This design was run with modified .lib files in place of the original ASAP7 PDK's. Gate delays, capacitances and power were changed (see the excerpt below), so these are not the results of the original ASAP7. The PDK's .lef, .gds and wire RC files are unchanged.

===== src/rtl/sink_arbiter_pkg.sv =====
// Shared definitions for sink_arbiter: default flit width, stats window width and index-width helper.
`ifndef ADDR_SZ
`define ADDR_SZ 8
`endif

package sink_arbiter_pkg;

    localparam int DEFAULT_WINDOW_W = 26;

    // Bits needed to index n items; equals $clog2(n) for n >= 2.
    function automatic int idx_w(input int n);
        int w;
        w = 1;
        while ((1 << w) < n) w++;
        return w;
    endfunction

endpackage


===== src/rtl/sink_arbiter_rr_pick.sv =====
// Round-robin pick: lowest eligible index at or after ptr_i, searched over a doubled request vector.
module rr_pick #(
    parameter int N_PORTS = 4,
    parameter int PW      = 2
) (
    input  logic [N_PORTS-1:0] elig_i,
    input  logic [PW-1:0]      ptr_i,
    output logic               any_o,
    output logic [PW-1:0]      winner_o
);

    localparam int JW = PW + 1;

    logic [2*N_PORTS-1:0] dbl;
    logic [JW-1:0]        first;

    always_comb begin
        dbl = {elig_i, elig_i};
        // Bits below ptr in the lower copy are searched via the upper copy instead.
        for (int i = 0; i < 2*N_PORTS; i++) begin
            if (i < int'(ptr_i)) dbl[i] = 1'b0;
        end
        first = '0;
        for (int i = 2*N_PORTS-1; i >= 0; i--) begin
            if (dbl[i]) first = JW'(i);
        end
        winner_o = (first >= JW'(N_PORTS)) ? PW'(first - JW'(N_PORTS)) : PW'(first);
        any_o    = |elig_i;
    end

endmodule


===== src/rtl/sink_arbiter.sv =====
// Round-robin arbiter sharing one sink flit input among N_PORTS requesters.
// Optional per-port windowed grant counters are built when SINK_ARB_STATS_EN is defined.
`ifndef ADDR_SZ
`define ADDR_SZ 8
`endif

module sink_arbiter
    import sink_arbiter_pkg::*;
#(
    parameter int N_PORTS  = 4,
    parameter int DATA_W   = `ADDR_SZ,
    parameter int WINDOW_W = DEFAULT_WINDOW_W
) (
    input  logic                         clk,
    input  logic                         reset,
    input  logic                         en,
    input  logic [N_PORTS-1:0]           req,
    input  logic [N_PORTS*DATA_W-1:0]    data_in,
    output logic [N_PORTS-1:0]           ack,
    output logic                         sink_req,
    output logic [DATA_W-1:0]            sink_data,
    input  logic                         sink_busy,
    output logic [N_PORTS*WINDOW_W-1:0]  grant_count
);

    localparam int PW = idx_w(N_PORTS);

    logic [PW-1:0]      ptr_q, ptr_d, winner;
    logic               any, issue;
    logic [N_PORTS-1:0] elig, ack_q, ack_d;
    logic               sink_req_q;
    logic [DATA_W-1:0]  sink_data_q, sink_data_d;

    rr_pick #(.N_PORTS(N_PORTS), .PW(PW)) u_pick (
        .elig_i   (elig),
        .ptr_i    (ptr_q),
        .any_o    (any),
        .winner_o (winner)
    );

    always_comb begin
        // A port acked this cycle is still holding the same flit, so mask it.
        elig        = req & ~ack_q;
        issue       = en & ~sink_busy & any;
        ack_d       = '0;
        ptr_d       = ptr_q;
        sink_data_d = sink_data_q;
        if (issue) begin
            ack_d[winner] = 1'b1;
            ptr_d         = (winner == PW'(N_PORTS-1)) ? '0 : winner + 1'b1;
            for (int i = 0; i < N_PORTS; i++) begin
                if (winner == PW'(i)) sink_data_d = data_in[i*DATA_W +: DATA_W];
            end
        end
    end

    always_ff @(posedge clk or posedge reset) begin
        if (reset) begin
            ack_q       <= '0;
            sink_req_q  <= 1'b0;
            sink_data_q <= '0;
            ptr_q       <= '0;
        end else begin
            ack_q       <= ack_d;
            sink_req_q  <= issue;
            sink_data_q <= sink_data_d;
            ptr_q       <= ptr_d;
        end
    end

    assign ack       = ack_q;
    assign sink_req  = sink_req_q;
    assign sink_data = sink_data_q;

`ifdef SINK_ARB_STATS_EN
    logic [WINDOW_W-1:0]               sampler_q;
    logic [N_PORTS-1:0][WINDOW_W-1:0]  running_q, count_q;

    // The ack seen in the window's last cycle is folded into that window's result.
    always_ff @(posedge clk or posedge reset) begin
        if (reset) begin
            sampler_q <= '0;
            running_q <= '0;
            count_q   <= '0;
        end else if (&sampler_q) begin
            sampler_q <= '0;
            for (int i = 0; i < N_PORTS; i++) begin
                count_q[i]   <= running_q[i] + WINDOW_W'(ack_q[i]);
                running_q[i] <= '0;
            end
        end else begin
            sampler_q <= sampler_q + 1'b1;
            for (int i = 0; i < N_PORTS; i++) begin
                running_q[i] <= running_q[i] + WINDOW_W'(ack_q[i]);
            end
        end
    end

    assign grant_count = count_q;
`else
    assign grant_count = '0;
`endif

endmodule


===== config.mk =====
export PLATFORM = asap7
export DESIGN_NAME = sink_arbiter
export DESIGN_NICKNAME = d
export VERILOG_FILES = /design/src/rtl/sink_arbiter_pkg.sv /design/src/rtl/sink_arbiter_rr_pick.sv /design/src/rtl/sink_arbiter.sv
export SDC_FILE = /design/constraint.sdc
export NUM_CORES = 1
export LEC_CHECK = 0
export BUFFER_PORTS_ARGS = -buffer_cell BUFx2_ASAP7_75t_R
export CAP_MARGIN = 20
export CORE_MARGIN = 2
export CORE_UTILIZATION = 44
export CORNER = TC
export DETAILED_ROUTE_END_ITERATION = 16
export HOLD_SLACK_MARGIN = 8.0
export PLACE_DENSITY_LB_ADDON = 0.1
export SLEW_MARGIN = 25
export SYNTH_ARGS = -nofsm -noshare
export SYNTH_HDL_FRONTEND = slang
export SYNTH_SLANG_ARGS = --single-unit
export TC_NLDM_LIB_FILES = /design/modified/asap7sc7p5t_AO_RVT_TT_nldm_211120.lib /design/modified/asap7sc7p5t_INVBUF_RVT_TT_nldm_220122.lib /design/modified/asap7sc7p5t_OA_RVT_TT_nldm_211120.lib /design/modified/asap7sc7p5t_SIMPLE_RVT_TT_nldm_211120.lib /design/modified/asap7sc7p5t_SEQ_RVT_TT_nldm_220123.lib

===== constraint.sdc =====
# times in ps, capacitances in fF
create_clock -name clk -period 640 [get_ports clk]
set_clock_uncertainty 15 [all_clocks]
set_input_delay 32 -clock clk [delete_from_list [all_inputs] [get_ports clk]]
set_output_delay 32 -clock clk [all_outputs]
set_load 0.5 [all_outputs]

===== asap7_excerpts/config.mk =====
# Some lines of asap7/config.mk
# A value set with ?= is a default, which the design's own settings replace.
export DONT_USE_CELLS          = *x1p*_ASAP7* *xp*_ASAP7*
export DONT_USE_CELLS          += SDF* ICG*
export IO_PLACER_H             ?= M4
export IO_PLACER_V             ?= M5
export MIN_ROUTING_LAYER       ?= M2
export MIN_CLK_ROUTING_LAYER   ?= M4
export MAX_ROUTING_LAYER       ?= M7

===== asap7_excerpts/tech.lef =====
# Some lines of asap7/lef/asap7_tech_1x_201209.lef
LAYER M2
  TYPE ROUTING ;
  DIRECTION HORIZONTAL ;
  WIDTH 0.018 ;
  PITCH 0.045 0.036 ;
END M2
LAYER M3
  TYPE ROUTING ;
  DIRECTION VERTICAL ;
  PITCH 0.036 ;
  WIDTH 0.018 ;
END M3
LAYER M4
  TYPE ROUTING ;
  DIRECTION HORIZONTAL ;
  PITCH 0.048 ;
  WIDTH 0.024 ;
END M4
LAYER M5
  TYPE ROUTING ;
  DIRECTION VERTICAL ;
  PITCH 0.048 ;
  WIDTH 0.024 ;
END M5
LAYER M6
  TYPE ROUTING ;
  DIRECTION HORIZONTAL ;
  PITCH 0.064 ;
  WIDTH 0.032 ;
END M6
LAYER M7
  TYPE ROUTING ;
  DIRECTION VERTICAL ;
  PITCH 0.064 ;
  WIDTH 0.032 ;
  TYPE ROUTING ;
  DIRECTION VERTICAL ;
END M7
# Some lines of asap7/lef/asap7sc7p5t_28_R_1x_220121a.lef
SITE asap7sc7p5t
  CLASS CORE ;
  SIZE 0.054 BY 0.270 ;
END asap7sc7p5t

===== asap7_excerpts/setRC.tcl =====
# Some lines of asap7/setRC.tcl
# Resistance in kohm and capacitance in fF, per um of wire. Final timing uses extracted values instead.
set_layer_rc -layer M2 -resistance 4.62311E-02 -capacitance 1.84542E-01
set_layer_rc -layer M3 -resistance 3.63251E-02 -capacitance 1.53955E-01
set_layer_rc -layer M4 -resistance 2.03083E-02 -capacitance 1.89434E-01
set_layer_rc -layer M5 -resistance 1.93005E-02 -capacitance 1.71593E-01
set_layer_rc -layer M6 -resistance 1.18619E-02 -capacitance 1.76146E-01
set_layer_rc -layer M7 -resistance 1.25311E-02 -capacitance 1.47030E-01
set_wire_rc -signal -resistance 3.23151E-02 -capacitance 1.73323E-01
set_wire_rc -clock -resistance 5.13971E-02 -capacitance 1.44549E-01

===== asap7_excerpts/modified/cells.lib =====
/* modified .lib (not the original values) */
/* Excerpt of the modified library that the flow read. It holds, for a selection of cell families,
   the type with the most instances after synthesis. It also covers part of the worst setup path
   after synthesis. Delay tables are given for some arcs of that path, cut to the rows and columns
   near its slews and loads. Where several tables fit an arc's edges, the slowest sets its delay;
   tables that set no delay on this path are left out. The other tables are samples, cut to their
   first index points. Units and nominal conditions, the same in each file, are given once. Other
   cells, attributes and tables are omitted. */
/* /design/modified/asap7sc7p5t_AO_RVT_TT_nldm_211120.lib (modified) */
library (asap7sc7p5t_AO_RVT_TT_nldm_211120) {
  delay_model : table_lookup;
  capacitive_load_unit (1,ff);
  leakage_power_unit : "1pW";
  time_unit : "1ps";
  voltage_unit : "1V";
  nom_voltage : 0.7;
  lu_table_template (delay_template_7x7_x1) {
    variable_1 : input_net_transition;
    variable_2 : total_output_net_capacitance;
  }
  cell (AO21x1_ASAP7_75t_R) {
    area : 0.08748;
    leakage_power () {
      value : 219.613;
    }
    pin (Y) {
      direction : output;
      function : "(A1 * A2) + (B)";
      timing () {
        related_pin : "B";
        timing_sense : positive_unate;
        timing_type : combinational;
        when : "(!A1 * A2)";
        cell_fall (delay_template_7x7_x1) {
          index_1 ("20, 40, 80");
          index_2 ("0.72, 1.44");
          values ( \
            "19.6939, 22.1189", \
            "23.1534, 25.6601", \
            "28.1192, 30.7422" \
          );
        }
      }
    }
    pin (A1) {
      direction : input;
      capacitance : 0.461501;
    }
    pin (A2) {
      direction : input;
      capacitance : 0.473117;
    }
    pin (B) {
      direction : input;
      capacitance : 0.473712;
    }
  }
  cell (AO221x1_ASAP7_75t_R) {
    area : 0.1458;
    pin (Y) {
      direction : output;
      function : "(A1 * A2) + (B1 * B2) + (C)";
      timing () {
        related_pin : "C";
        timing_sense : positive_unate;
        timing_type : combinational;
        when : "(A1 * !A2 * B1 * !B2)";
        cell_fall (delay_template_7x7_x1) {
          index_1 ("10, 20");
          index_2 ("0.72, 1.44, 2.88");
          values ( \
            "24.4595, 27.3386, 32.1018", \
            "26.4253, 29.3175, 34.0734" \
          );
        }
      }
    }
    pin (A1) {
      direction : input;
      capacitance : 0.391685;
    }
    pin (A2) {
      direction : input;
      capacitance : 0.363213;
    }
    pin (B1) {
      direction : input;
      capacitance : 0.429804;
    }
    pin (B2) {
      direction : input;
      capacitance : 0.402512;
    }
    pin (C) {
      direction : input;
      capacitance : 0.399776;
    }
  }
  cell (AO222x2_ASAP7_75t_R) {
    area : 0.17496;
    pin (Y) {
      direction : output;
      function : "(A1 * A2) + (B1 * B2) + (C1 * C2)";
      timing () {
        related_pin : "B1";
        timing_sense : positive_unate;
        timing_type : combinational;
        when : "(A1 * !A2 * B2 * C1 * !C2)";
        cell_fall (delay_template_7x7_x1) {
          index_1 ("5, 10");
          index_2 ("1.44, 2.88, 5.76");
          values ( \
            "33.1282, 36.6575, 42.2053", \
            "34.1103, 37.6258, 43.1421" \
          );
        }
      }
    }
    pin (A1) {
      direction : input;
      capacitance : 0.454806;
    }
    pin (A2) {
      direction : input;
      capacitance : 0.427173;
    }
    pin (B1) {
      direction : input;
      capacitance : 0.45185;
    }
    pin (B2) {
      direction : input;
      capacitance : 0.414208;
    }
    pin (C1) {
      direction : input;
      capacitance : 0.48899;
    }
    pin (C2) {
      direction : input;
      capacitance : 0.453003;
    }
  }
  cell (AO32x1_ASAP7_75t_R) {
    area : 0.11664;
    pin (Y) {
      direction : output;
      function : "(A1 * A2 * A3) + (B1 * B2)";
      timing () {
        related_pin : "B2";
        timing_sense : positive_unate;
        timing_type : combinational;
        when : "(A1 * A2 * !A3 * B1)";
        cell_fall (delay_template_7x7_x1) {
          index_1 ("10, 20");
          index_2 ("0.72, 1.44");
          values ( \
            "24.0925, 26.8443", \
            "26.5783, 29.3392" \
          );
        }
      }
    }
    pin (A1) {
      direction : input;
      capacitance : 0.416991;
    }
    pin (A2) {
      direction : input;
      capacitance : 0.346004;
    }
    pin (A3) {
      direction : input;
      capacitance : 0.386221;
    }
    pin (B1) {
      direction : input;
      capacitance : 0.367732;
    }
    pin (B2) {
      direction : input;
      capacitance : 0.33294;
    }
  }
}
/* /design/modified/asap7sc7p5t_INVBUF_RVT_TT_nldm_220122.lib (modified) */
library (asap7sc7p5t_INVBUF_RVT_TT_nldm_211120) {
  lu_table_template (delay_template_7x7_x1) {
    variable_1 : input_net_transition;
    variable_2 : total_output_net_capacitance;
  }
  power_lut_template (power_template_7x7_x1) {
    variable_1 : input_transition_time;
    variable_2 : total_output_net_capacitance;
  }
  cell (BUFx2_ASAP7_75t_R) {
    area : 0.0729;
    leakage_power () {
      value : 181.447;
    }
    pin (Y) {
      direction : output;
      function : "A";
      internal_power () {
        related_pin : "A";
        rise_power (power_template_7x7_x1) {
          index_1 ("5, 10");
          index_2 ("1.44, 2.88");
          values ( \
            "0.144248, 0.151146", \
            "0.141223, 0.147548" \
          );
        }
      }
    }
    pin (A) {
      direction : input;
      capacitance : 0.480851;
    }
  }
  cell (BUFx6f_ASAP7_75t_R) {
    area : 0.1458;
    pin (Y) {
      direction : output;
      function : "A";
      timing () {
        related_pin : "A";
        timing_sense : positive_unate;
        timing_type : combinational;
        cell_fall (delay_template_7x7_x1) {
          index_1 ("10, 20");
          index_2 ("2.88, 5.76");
          values ( \
            "19.8081, 22.3285", \
            "23.8116, 26.2964" \
          );
        }
      }
    }
    pin (A) {
      direction : input;
      capacitance : 1.08258;
    }
  }
  cell (INVx1_ASAP7_75t_R) {
    area : 0.04374;
    leakage_power () {
      value : 76.7382;
    }
    pin (Y) {
      direction : output;
      function : "!A";
      timing () {
        related_pin : "A";
        timing_sense : negative_unate;
        timing_type : combinational;
        cell_rise (delay_template_7x7_x1) {
          index_1 ("5, 10, 20");
          index_2 ("0.72, 1.44");
          values ( \
            "5.80201, 8.26665", \
            "7.30746, 9.75736", \
            "9.73829, 12.8256" \
          );
        }
      }
    }
    pin (A) {
      direction : input;
      capacitance : 0.545537;
    }
  }
}
/* /design/modified/asap7sc7p5t_OA_RVT_TT_nldm_211120.lib (modified) */
library (asap7sc7p5t_OA_RVT_TT_nldm_211120) {
  lu_table_template (delay_template_7x7_x1) {
    variable_1 : input_net_transition;
    variable_2 : total_output_net_capacitance;
  }
  power_lut_template (power_template_7x7_x1) {
    variable_1 : input_transition_time;
    variable_2 : total_output_net_capacitance;
  }
  cell (OA21x2_ASAP7_75t_R) {
    area : 0.10206;
    leakage_power () {
      value : 348.531;
    }
    pin (Y) {
      direction : output;
      function : "(A1 * B) + (A2 * B)";
      timing () {
        related_pin : "A1";
        timing_sense : positive_unate;
        timing_type : combinational;
        cell_rise (delay_template_7x7_x1) {
          index_1 ("5, 10");
          index_2 ("1.44, 2.88");
          values ( \
            "19.1418, 22.4886", \
            "20.522, 23.8665" \
          );
        }
      }
      internal_power () {
        related_pin : "B";
        when : "(!A1 * A2)";
        rise_power (power_template_7x7_x1) {
          index_1 ("5, 10, 20");
          index_2 ("1.44, 2.88, 5.76");
          values ( \
            "0.157901, 0.165532, 0.173274", \
            "0.154535, 0.161936, 0.169875", \
            "0.150731, 0.154157, 0.16278" \
          );
        }
      }
    }
    pin (A1) {
      direction : input;
      capacitance : 0.637887;
    }
    pin (A2) {
      direction : input;
      capacitance : 0.672625;
    }
    pin (B) {
      direction : input;
      capacitance : 0.658552;
    }
  }
}
/* /design/modified/asap7sc7p5t_SIMPLE_RVT_TT_nldm_211120.lib (modified) */
library (asap7sc7p5t_SIMPLE_RVT_TT_nldm_211120) {
  lu_table_template (delay_template_7x7_x1) {
    variable_1 : input_net_transition;
    variable_2 : total_output_net_capacitance;
  }
  cell (AND2x2_ASAP7_75t_R) {
    area : 0.08748;
    leakage_power () {
      value : 164.765;
    }
    pin (Y) {
      direction : output;
      function : "(A * B)";
      timing () {
        related_pin : "A";
        timing_sense : positive_unate;
        timing_type : combinational;
        cell_rise (delay_template_7x7_x1) {
          index_1 ("5, 10, 20");
          index_2 ("1.44, 2.88");
          values ( \
            "16.6784, 19.7538", \
            "17.718, 20.7842", \
            "19.6994, 22.7604" \
          );
        }
      }
    }
    pin (A) {
      direction : input;
      capacitance : 0.546158;
    }
    pin (B) {
      direction : input;
      capacitance : 0.594744;
    }
  }
  cell (NAND2x1_ASAP7_75t_R) {
    area : 0.08748;
    leakage_power () {
      value : 93.9726;
    }
    pin (Y) {
      direction : output;
      function : "(!A) + (!B)";
      timing () {
        related_pin : "A";
        timing_sense : negative_unate;
        timing_type : combinational;
        cell_rise (delay_template_7x7_x1) {
          index_1 ("5, 10, 20");
          index_2 ("0.72, 1.44");
          values ( \
            "9.44316, 12.1406", \
            "11.0042, 13.7901", \
            "14.3331, 17.0666" \
          );
        }
      }
    }
    pin (A) {
      direction : input;
      capacitance : 1.01989;
    }
    pin (B) {
      direction : input;
      capacitance : 1.02004;
    }
  }
  cell (NOR2x1_ASAP7_75t_R) {
    area : 0.08748;
    leakage_power () {
      value : 109.144;
    }
    pin (Y) {
      direction : output;
      function : "(!A * !B)";
      timing () {
        related_pin : "A";
        timing_sense : negative_unate;
        timing_type : combinational;
        cell_rise (delay_template_7x7_x1) {
          index_1 ("5, 10, 20");
          index_2 ("0.72, 1.44");
          values ( \
            "7.78677, 10.1407", \
            "9.04829, 11.4208", \
            "11.0512, 13.6912" \
          );
        }
      }
    }
    pin (A) {
      direction : input;
      capacitance : 0.811102;
    }
    pin (B) {
      direction : input;
      capacitance : 0.823916;
    }
  }
  cell (OR2x2_ASAP7_75t_R) {
    area : 0.08748;
    leakage_power () {
      value : 210.26;
    }
    pin (Y) {
      direction : output;
      function : "(A) + (B)";
      timing () {
        related_pin : "A";
        timing_sense : positive_unate;
        timing_type : combinational;
        cell_rise (delay_template_7x7_x1) {
          index_1 ("5, 10");
          index_2 ("1.44, 2.88");
          values ( \
            "26.1661, 30.9373", \
            "28.6611, 33.4548" \
          );
        }
      }
    }
    pin (A) {
      direction : input;
      capacitance : 0.445911;
    }
    pin (B) {
      direction : input;
      capacitance : 0.458272;
    }
  }
  cell (TIEHIx1_ASAP7_75t_R) {
    area : 0.04374;
    leakage_power () {
      value : 0.920675;
    }
    pin (H) {
      direction : output;
      function : "1";
    }
  }
}
/* /design/modified/asap7sc7p5t_SEQ_RVT_TT_nldm_220123.lib (modified) */
library (asap7sc7p5t_SEQ_RVT_TT_nldm_220123) {
  lu_table_template (delay_template_7x7) {
    variable_1 : input_net_transition;
    variable_2 : total_output_net_capacitance;
  }
  power_lut_template (passive_power_template_7x1) {
    variable_1 : input_transition_time;
  }
  cell (DFFASRHQNx1_ASAP7_75t_R) {
    area : 0.37908;
    leakage_power () {
      value : 562.682;
    }
    pin (QN) {
      direction : output;
      function : "IQN";
      timing () {
        related_pin : "CLK";
        timing_sense : non_unate;
        timing_type : rising_edge;
        cell_rise (delay_template_7x7) {
          index_1 ("5, 10");
          index_2 ("2.88, 5.76");
          values ( \
            "68.9017, 83.8552", \
            "70.7342, 85.6887" \
          );
        }
      }
    }
    pin (CLK) {
      direction : input;
      capacitance : 0.467528;
      internal_power () {
        when : "(!D * !RESETN * !SETN * !QN)";
        rise_power (passive_power_template_7x1) {
          index_1 ("5, 10, 20");
          values ( \
            "0.355129, 0.351264, 0.344773" \
          );
        }
      }
    }
    pin (D) {
      direction : input;
      capacitance : 0.567296;
    }
    pin (RESETN) {
      direction : input;
      capacitance : 0.747188;
    }
    pin (SETN) {
      direction : input;
      capacitance : 1.09024;
    }
    ff (IQN,IQNN) {
      clear : "!SETN";
      clocked_on : "CLK";
      next_state : "!D";
      preset : "!RESETN";
    }
  }
}

Results with the modified .lib:
**Yosys cells after proc, flatten, opt, wreduce, memory -nomap -nowiden**

Index checks and enable logic that the tools add are counted.

- Bits in registers: 15
- Input bits: 40
- Output and inout bits: 117

- Add/sub/neg operators: 2
- Order comparisons: 6
- Equal/unequal tests: 3
- Mux-type cells: 19
- Bitwise logic cells: 5
- Reduce and logical (&&, ||, !) cells: 5

Operator list:

| operator | count |
|---|---|
| two-way mux 8 bit | 4 |
| two-way mux 3 bit | 7 |
| bitwise AND 4 bit | 1 |
| == test 2 bit (second input constant) | 2 |
| less-than comparator 1 x 2 -> 1 bit (first input constant) | 2 |
| two-way mux 1 bit | 4 |
| two-way mux 2 bit | 2 |
| two-way mux 4 bit | 1 |
| NOT 4 bit | 1 |
| nonzero test 4 bit | 1 |
| OR reduction 4 bit | 1 |
| >= comparator 3 bit (second input constant) | 1 |
| less-than comparator 2 x 3 -> 1 bit (second input constant) | 1 |
| adder 2 x 1 -> 2 bit (second input constant) | 1 |
| bitwise AND 1 bit | 2 |
| demux 1 bit (select 2 bit) | 1 |
| == test 2 x 1 -> 1 bit (second input constant) | 1 |
| >= comparator 2 x 1 -> 1 bit (second input constant) | 1 |
| logical NOT 2 bit | 1 |
| less-than comparator 2 bit (first input constant) | 1 |
| AND reduction 2 bit | 1 |
| subtractor 2 x 1 -> 2 bit (second input constant) | 1 |
| logical AND 1 bit | 1 |
| NOT 1 bit | 1 |

**Longest topological paths before layout**

- Word-level depth: 16
- Mapped depth: 7
- Depth with buffers taken out: 7

**By module**

A second synthesis with hierarchy kept.

- Cell total of the unflattened synthesis: 225
- Area, all modules: 26.667 µm²

Modules (own cells, without submodules):

| module | times used | cells each | area each (µm²) | seq. area each (µm²) |
|---|---|---|---|---|
| sink_arbiter | 1 | 212 | 25.457 | 5.686 |
| rr_pick | 1 | 13 | 1.210 | 0.000 |

**Worst setup path before layout**

No wires, ideal clock.

- Path type: reg-to-reg
- Start point: register ack_q[3], in the netlist ack[3]
- End point: register sink_data_q[0], in the netlist sink_data[0]
- Arrival: 227.9 ps
- Data required time: 615.7 ps
- Setup slack: 387.8 ps
- Stages on the path, launching flop included: 7
- Path buffers: 1
- Clock period less this slack: 252.2 ps
- Path through: DFFASRHQNx1 -> AOI22x1 -> AO21x1 -> AO32x1 -> BUFx6f -> AO221x1 -> AO222x2

- Cells in the longest elaborated chain, start to end: 12
- Elaborated cells on any way between the ends: 20
- Classes of those cells: 1 x add/sub; 1 x order compare; 3 x eq/ne; 8 x mux; 3 x bitwise; 4 x reduce/logical

Ends and longest elaborated chain:

| element | line | text |
|---|---|---|
| from (decl) | sink_arbiter.sv:30 | `logic [N_PORTS-1:0] elig, ack_q, ack_d;` |
| from (signal assigned) | sink_arbiter.sv:64 | `ack_q <= ack_d;` |
| NOT 4 bit * | sink_arbiter.sv:43 | `elig = req & ~ack_q;` |
| bitwise AND 4 bit * | sink_arbiter.sv:43 |  |
| two-way mux 3 bit (4 in a row) | sink_arbiter_rr_pick.sv:25 | `if (dbl[i]) first = JW'(i);` |
| >= comparator 3 bit or subtractor 2 x 1 -> 2 bit (tied branches) | sink_arbiter_rr_pick.sv:27 | `winner_o = (first >= JW'(N_PORTS)) ? PW'(first - JW'(N_PORTS)) : PW'(first);` |
| two-way mux 2 bit | sink_arbiter_rr_pick.sv:27 |  |
| == test 2 x 1 -> 1 bit | sink_arbiter.sv:52 | `if (winner == PW'(i)) sink_data_d = data_in[i*DATA_W +: DATA_W];` |
| two-way mux 8 bit (3 in a row) | sink_arbiter.sv:52 |  |
| to (signal assigned) | sink_arbiter.sv:66 | `sink_data_q <= sink_data_d;` |
| to (decl) | sink_arbiter.sv:32 | `logic [DATA_W-1:0] sink_data_q, sink_data_d;` |

Every way passes the cells marked *; elsewhere a longest branch is shown, timed or not.
A chain may end at the register's enable or synchronous reset.

**Worst setup path after layout**

- Start point: register ptr_q[1]
- End point: register sink_data_q[0], in the netlist sink_data[0]

- Cells in the longest elaborated chain, start to end: 11
- Elaborated cells on any way between the ends: 21
- Classes of those cells: 1 x add/sub; 4 x order compare; 3 x eq/ne; 10 x mux; 3 x reduce/logical

Ends and longest elaborated chain:

| element | line | text |
|---|---|---|
| from (decl) | sink_arbiter.sv:28 | `logic [PW-1:0] ptr_q, ptr_d, winner;` |
| from (signal assigned) | sink_arbiter.sv:67 | `ptr_q <= ptr_d;` |
| less-than comparator 2 bit | sink_arbiter_rr_pick.sv:21 | `if (i < int'(ptr_i)) dbl[i] = 1'b0;` |
| two-way mux 1 bit | sink_arbiter_rr_pick.sv:21 |  |
| two-way mux 3 bit (2 in a row) | sink_arbiter_rr_pick.sv:25 |  |
| two-way mux 3 bit * | sink_arbiter_rr_pick.sv:25 |  |
| >= comparator 3 bit or subtractor 2 x 1 -> 2 bit (tied branches) | sink_arbiter_rr_pick.sv:27 |  |
| two-way mux 2 bit * | sink_arbiter_rr_pick.sv:27 |  |
| == test 2 x 1 -> 1 bit | sink_arbiter.sv:52 |  |
| two-way mux 8 bit (3 in a row) | sink_arbiter.sv:52 |  |

Marks and branches as above.

**The excerpt's cells in the synthesized netlist**

Cells by type:

| cell | count | total area (µm²) |
|---|---|---|
| BUFx2 | 105 | 7.654 |
| INVx1 | 17 | 0.744 |
| DFFASRHQNx1 | 15 | 5.686 |
| OA21x2 | 13 | 1.327 |
| AO21x1 | 13 | 1.137 |
| AND2x2 | 7 | 0.612 |
| NAND2x1 | 3 | 0.262 |
| AO221x1 | 2 | 0.292 |
| AO32x1 | 2 | 0.233 |
| AO222x2 | 1 | 0.175 |
| BUFx6f | 1 | 0.146 |
| NOR2x1 | 1 | 0.087 |
| OR2x2 | 1 | 0.087 |
| TIEHIx1 | 1 | 0.044 |
| types not in the excerpt (14) | 44 | 5.380 |
| total | 226 | 23.867 |

**Cell delays on the worst setup path before layout**

No wires, ideal clock.

- Path type: reg-to-reg
- Launch clock arrival: 0.0 ps

Arc by arc:

| cell | timing arc | edge in and out | input slew (ps) | load (fF) | arc delay (ps) | arrival at the output (ps) |
|---|---|---|---|---|---|---|
| DFFASRHQNx1 | CLK->QN | rise->rise | 0.0 | 3.51 | 70.3 | 70.3 |
| AOI22x1 | B2->Y | rise->fall | 47.2 | 5.90 | 30.4 | 100.7 |
| AO21x1 | B->Y | fall->fall | 40.6 | 1.26 | 25.1 | 125.8 |
| AO32x1 | B2->Y | fall->fall | 11.2 | 1.08 | 25.8 | 151.6 |
| BUFx6f | A->Y | fall->fall | 11.4 | 3.79 | 21.2 | 172.8 |
| AO221x1 | C->Y | fall->fall | 10.1 | 0.45 | 23.4 | 196.2 |
| AO222x2 | B1->Y | fall->fall | 8.4 | 0.56 | 31.7 | 227.9 |

- Arrival: 227.9 ps
- Data required time: 615.7 ps
- Setup slack: 387.8 ps

Results with the modified .lib:
==> impl_results.md <==
- Routed WL: 731 um
- R2R cell count: 6
- Fin cells: 361
- Hold wc startpoint: req[0]
- Routability cong.: 0.5191
- CTS tree: done
- Cell Pwr Density: 4038 nW/um2
- Share of cells above drive strength 1: 36.89%
- # diodes: 0
- Worst-path clk slew: around 32 ps
- Mean routed wirelength per cell: 2.025 um
- Worst-skew pair later-pin latency: 49 ps
- Endpoints failing setup: 0
- Slew margin rel.: 55.83%
- Largest net degree at the start of global routing: 19
- I/O Pins: approximately 160
- CTS Buffer Depth: 2
- Post-route ant nets: 0
- Ys flop type: DFFASRHQNx1
- Critical setup path kind: flip-flop to flip-flop
- Drt first pass iters: 3
- First-pass GRT wire length: 1016 um
- HP Class: input port to flip-flop
- DP HPWL: around 630 um
- Remaining global-route overflow: 0
- Unrepaired setup endpoints after global routing: false
- WP data required: 662 ps
- Tcrit/Tclk final: 49.42%
- Layout net count: 350
- Reg area: 5.686 um2
- Worst r2r dst: sink_data[0]$_DFFE_PP0P_
- Number of buffers added on ports: 52
- Via count: 1,943
- Ys async rst share: between 90% and 100%
- Vias per inst: between 5 and 6
- Crit path max fanout: 18
- WHS Path Cells: 3
- CTS Root Cell: BUFx2
- Layout area overhead: 16.92%
- Max_cap viols: 0
- Post-cts hold buffer count: 19
- Post-Synthesis Cells: 226
- Drt drc: 0
- Final Instance Area: roughly 28 um2
- Fin crit period: roughly 320 ps
- Setup bufs post-CTS: 0
- Startpoint class of the critical path: flip-flop
- Lkg Pwr: 25.47 nW
- End of the worst hold path: ack[0]$_DFF_PP0_
- Initial core utilization: 46.64%
- Yosys reg bits: 15
- Slew @ Worst Pin: approximately 140 ps
- Total power: 0.0001127 W
- Die area: 129.2 um2
- Layout fillers: 337
- GRT Overall Usage: 6.351%
- Final setup margin: around 320 ps
- Slew Limit Fails: 0
- Vias in the first global route: 1,853
- Outcome: finished clean
- Fin Setup TNS: 0 ps
- Syn avg cell area: 0.1056 um2
- Sink count of the clock tree: 15
- Core ar.: between 50 and 60 um2
- Most frequent cells in the layout: TIELOx1 (104), BUFx2 (75), INVx1 (17)
- Die height: 11.37 um
- Worst endpoint data arrival time: around 340 ps
- Worst slack, placed: roughly 350 ps
- Rows: 26
- Hold Vio Cnt, Final: 0
- Post-synthesis cell type count: 28
- Number of DRC markers in iteration 0: 99
- Max VDD drop: 0.8606 mV
- Synthesized area: around 24 um2
- Placed cell count: roughly 340
- Fmax: 3162 MHz
- CTS Buf Count: 3
- Htree depth: 1
- CTS-repair resized insts: 0
- CP endpoint kind: flip-flop
- Commonest non-fill, non-tap cell in the layout: TIELOx1
- Reg2reg setup slack: 324 ps
- Worst r2r src: ptr_q[1]$_DFFE_PP0P_
- Area of the multi-input gates: 9.229 um2
- DP Area: 26.23 um2
- Die Wd: approximately 11 um
- Synth warnings: 1
- Seq/Total Area, Yosys: 23.82%
[cell usage after synthesis, types with 2 or more instances]
cell type	instances	share of area, %
AND3x1	3	1.1
BUFx3	3	1.1
OAI21x1	3	1.5
NAND2x1	3	1.1
AO221x2	7	4.7
OA211x2	8	3.9
BUFx2	105	32
DFFASRHQNx1	15	24
AOI21x1	2	0.98
AO21x1	13	4.8
AO32x1	2	0.98
INVx1	17	3.1
OA21x2	13	5.6
AO221x1	2	1.2
AO22x1	10	5.5
AOI22x1	2	1.2
AND2x2	7	2.6
[critical path, stage by stage, from the launching register on]
cell         delay [ps]
DFFASRHQNx1         127
AND4x1               47
AO221x1              20
OA21x2               31
OA21x2               23
AO222x2              19
BUFx2                19
[power breakdown]
part	internal [W]	switching, W
clock	0.00000528	0.00000916
combinational	0.0000269	0.0000250
sequential	0.0000411	0.00000520
total	0.0000733	0.0000394
[registers in the layout (all words and copies together), names as in the netlist]
register	cells
sink_req	1
ack	4
sink_data	8
ptr_q	2
[cell families (layout without fill, tap and decap cells)]
family / count (synthesis) / after routing / share of synthesized area, %
AOI/OAI and AO/OA: 64 / 64 / 31.89
buffers and inverters: 127 / 93 / 37.14
and+or+nand+nor: 18 / 18 / 6.781
other: 2 / 119 / 0.3665
DFF: 15 / 15 / 23.82
[worst max-delay path by stage]
stage	from	to	slack, ps	cells past startpoint
floorplan	ack[3]$_DFF_PP0_	sink_data[0]$_DFFE_PP0P_	388	6
global placement	ptr_q[1]$_DFFE_PP0P_	sink_data[0]$_DFFE_PP0P_	349	5
detailed placement	ptr_q[1]$_DFFE_PP0P_	sink_data[0]$_DFFE_PP0P_	346	5
CTS	ptr_q[1]$_DFFE_PP0P_	sink_data[0]$_DFFE_PP0P_	326	6
global route	ptr_q[1]$_DFFE_PP0P_	sink_data[0]$_DFFE_PP0P_	312	6
finish	ptr_q[1]$_DFFE_PP0P_	sink_data[0]$_DFFE_PP0P_	324	6
[cell type report]
class	instances	area share (%)
Inverter	18	2.874
Timing Repair Buffer	71	18.55
Tap cell	52	5.434
Multi-Input combinational cell	82	33.07
Clock buffer	4	1.045
Sequential cell	15	20.38
Tie cell	119	18.65
[per-stage QoR]
stage	hold WS, ps	util, %
floorplan	19.95	-
global placement	43.54	51.25
detailed placement	43.83	51.25
CTS	9.100	54.53
global route	9.783	54.53
finish	10.54	54.53
[per-layer routing]
metal / routed length [um] / share of wire (%) / global-route usage, %
M2: 246 / 34 / 11.84
M3: 258 / 35 / 10.15
M4: 105 / 14 / 3.868
M5: 120 / 16 / 6.063
M6: 0 / 0 / 0
M7: 0 / 0 / 0
No activity file was read; power rests on OpenSTA's default activity.
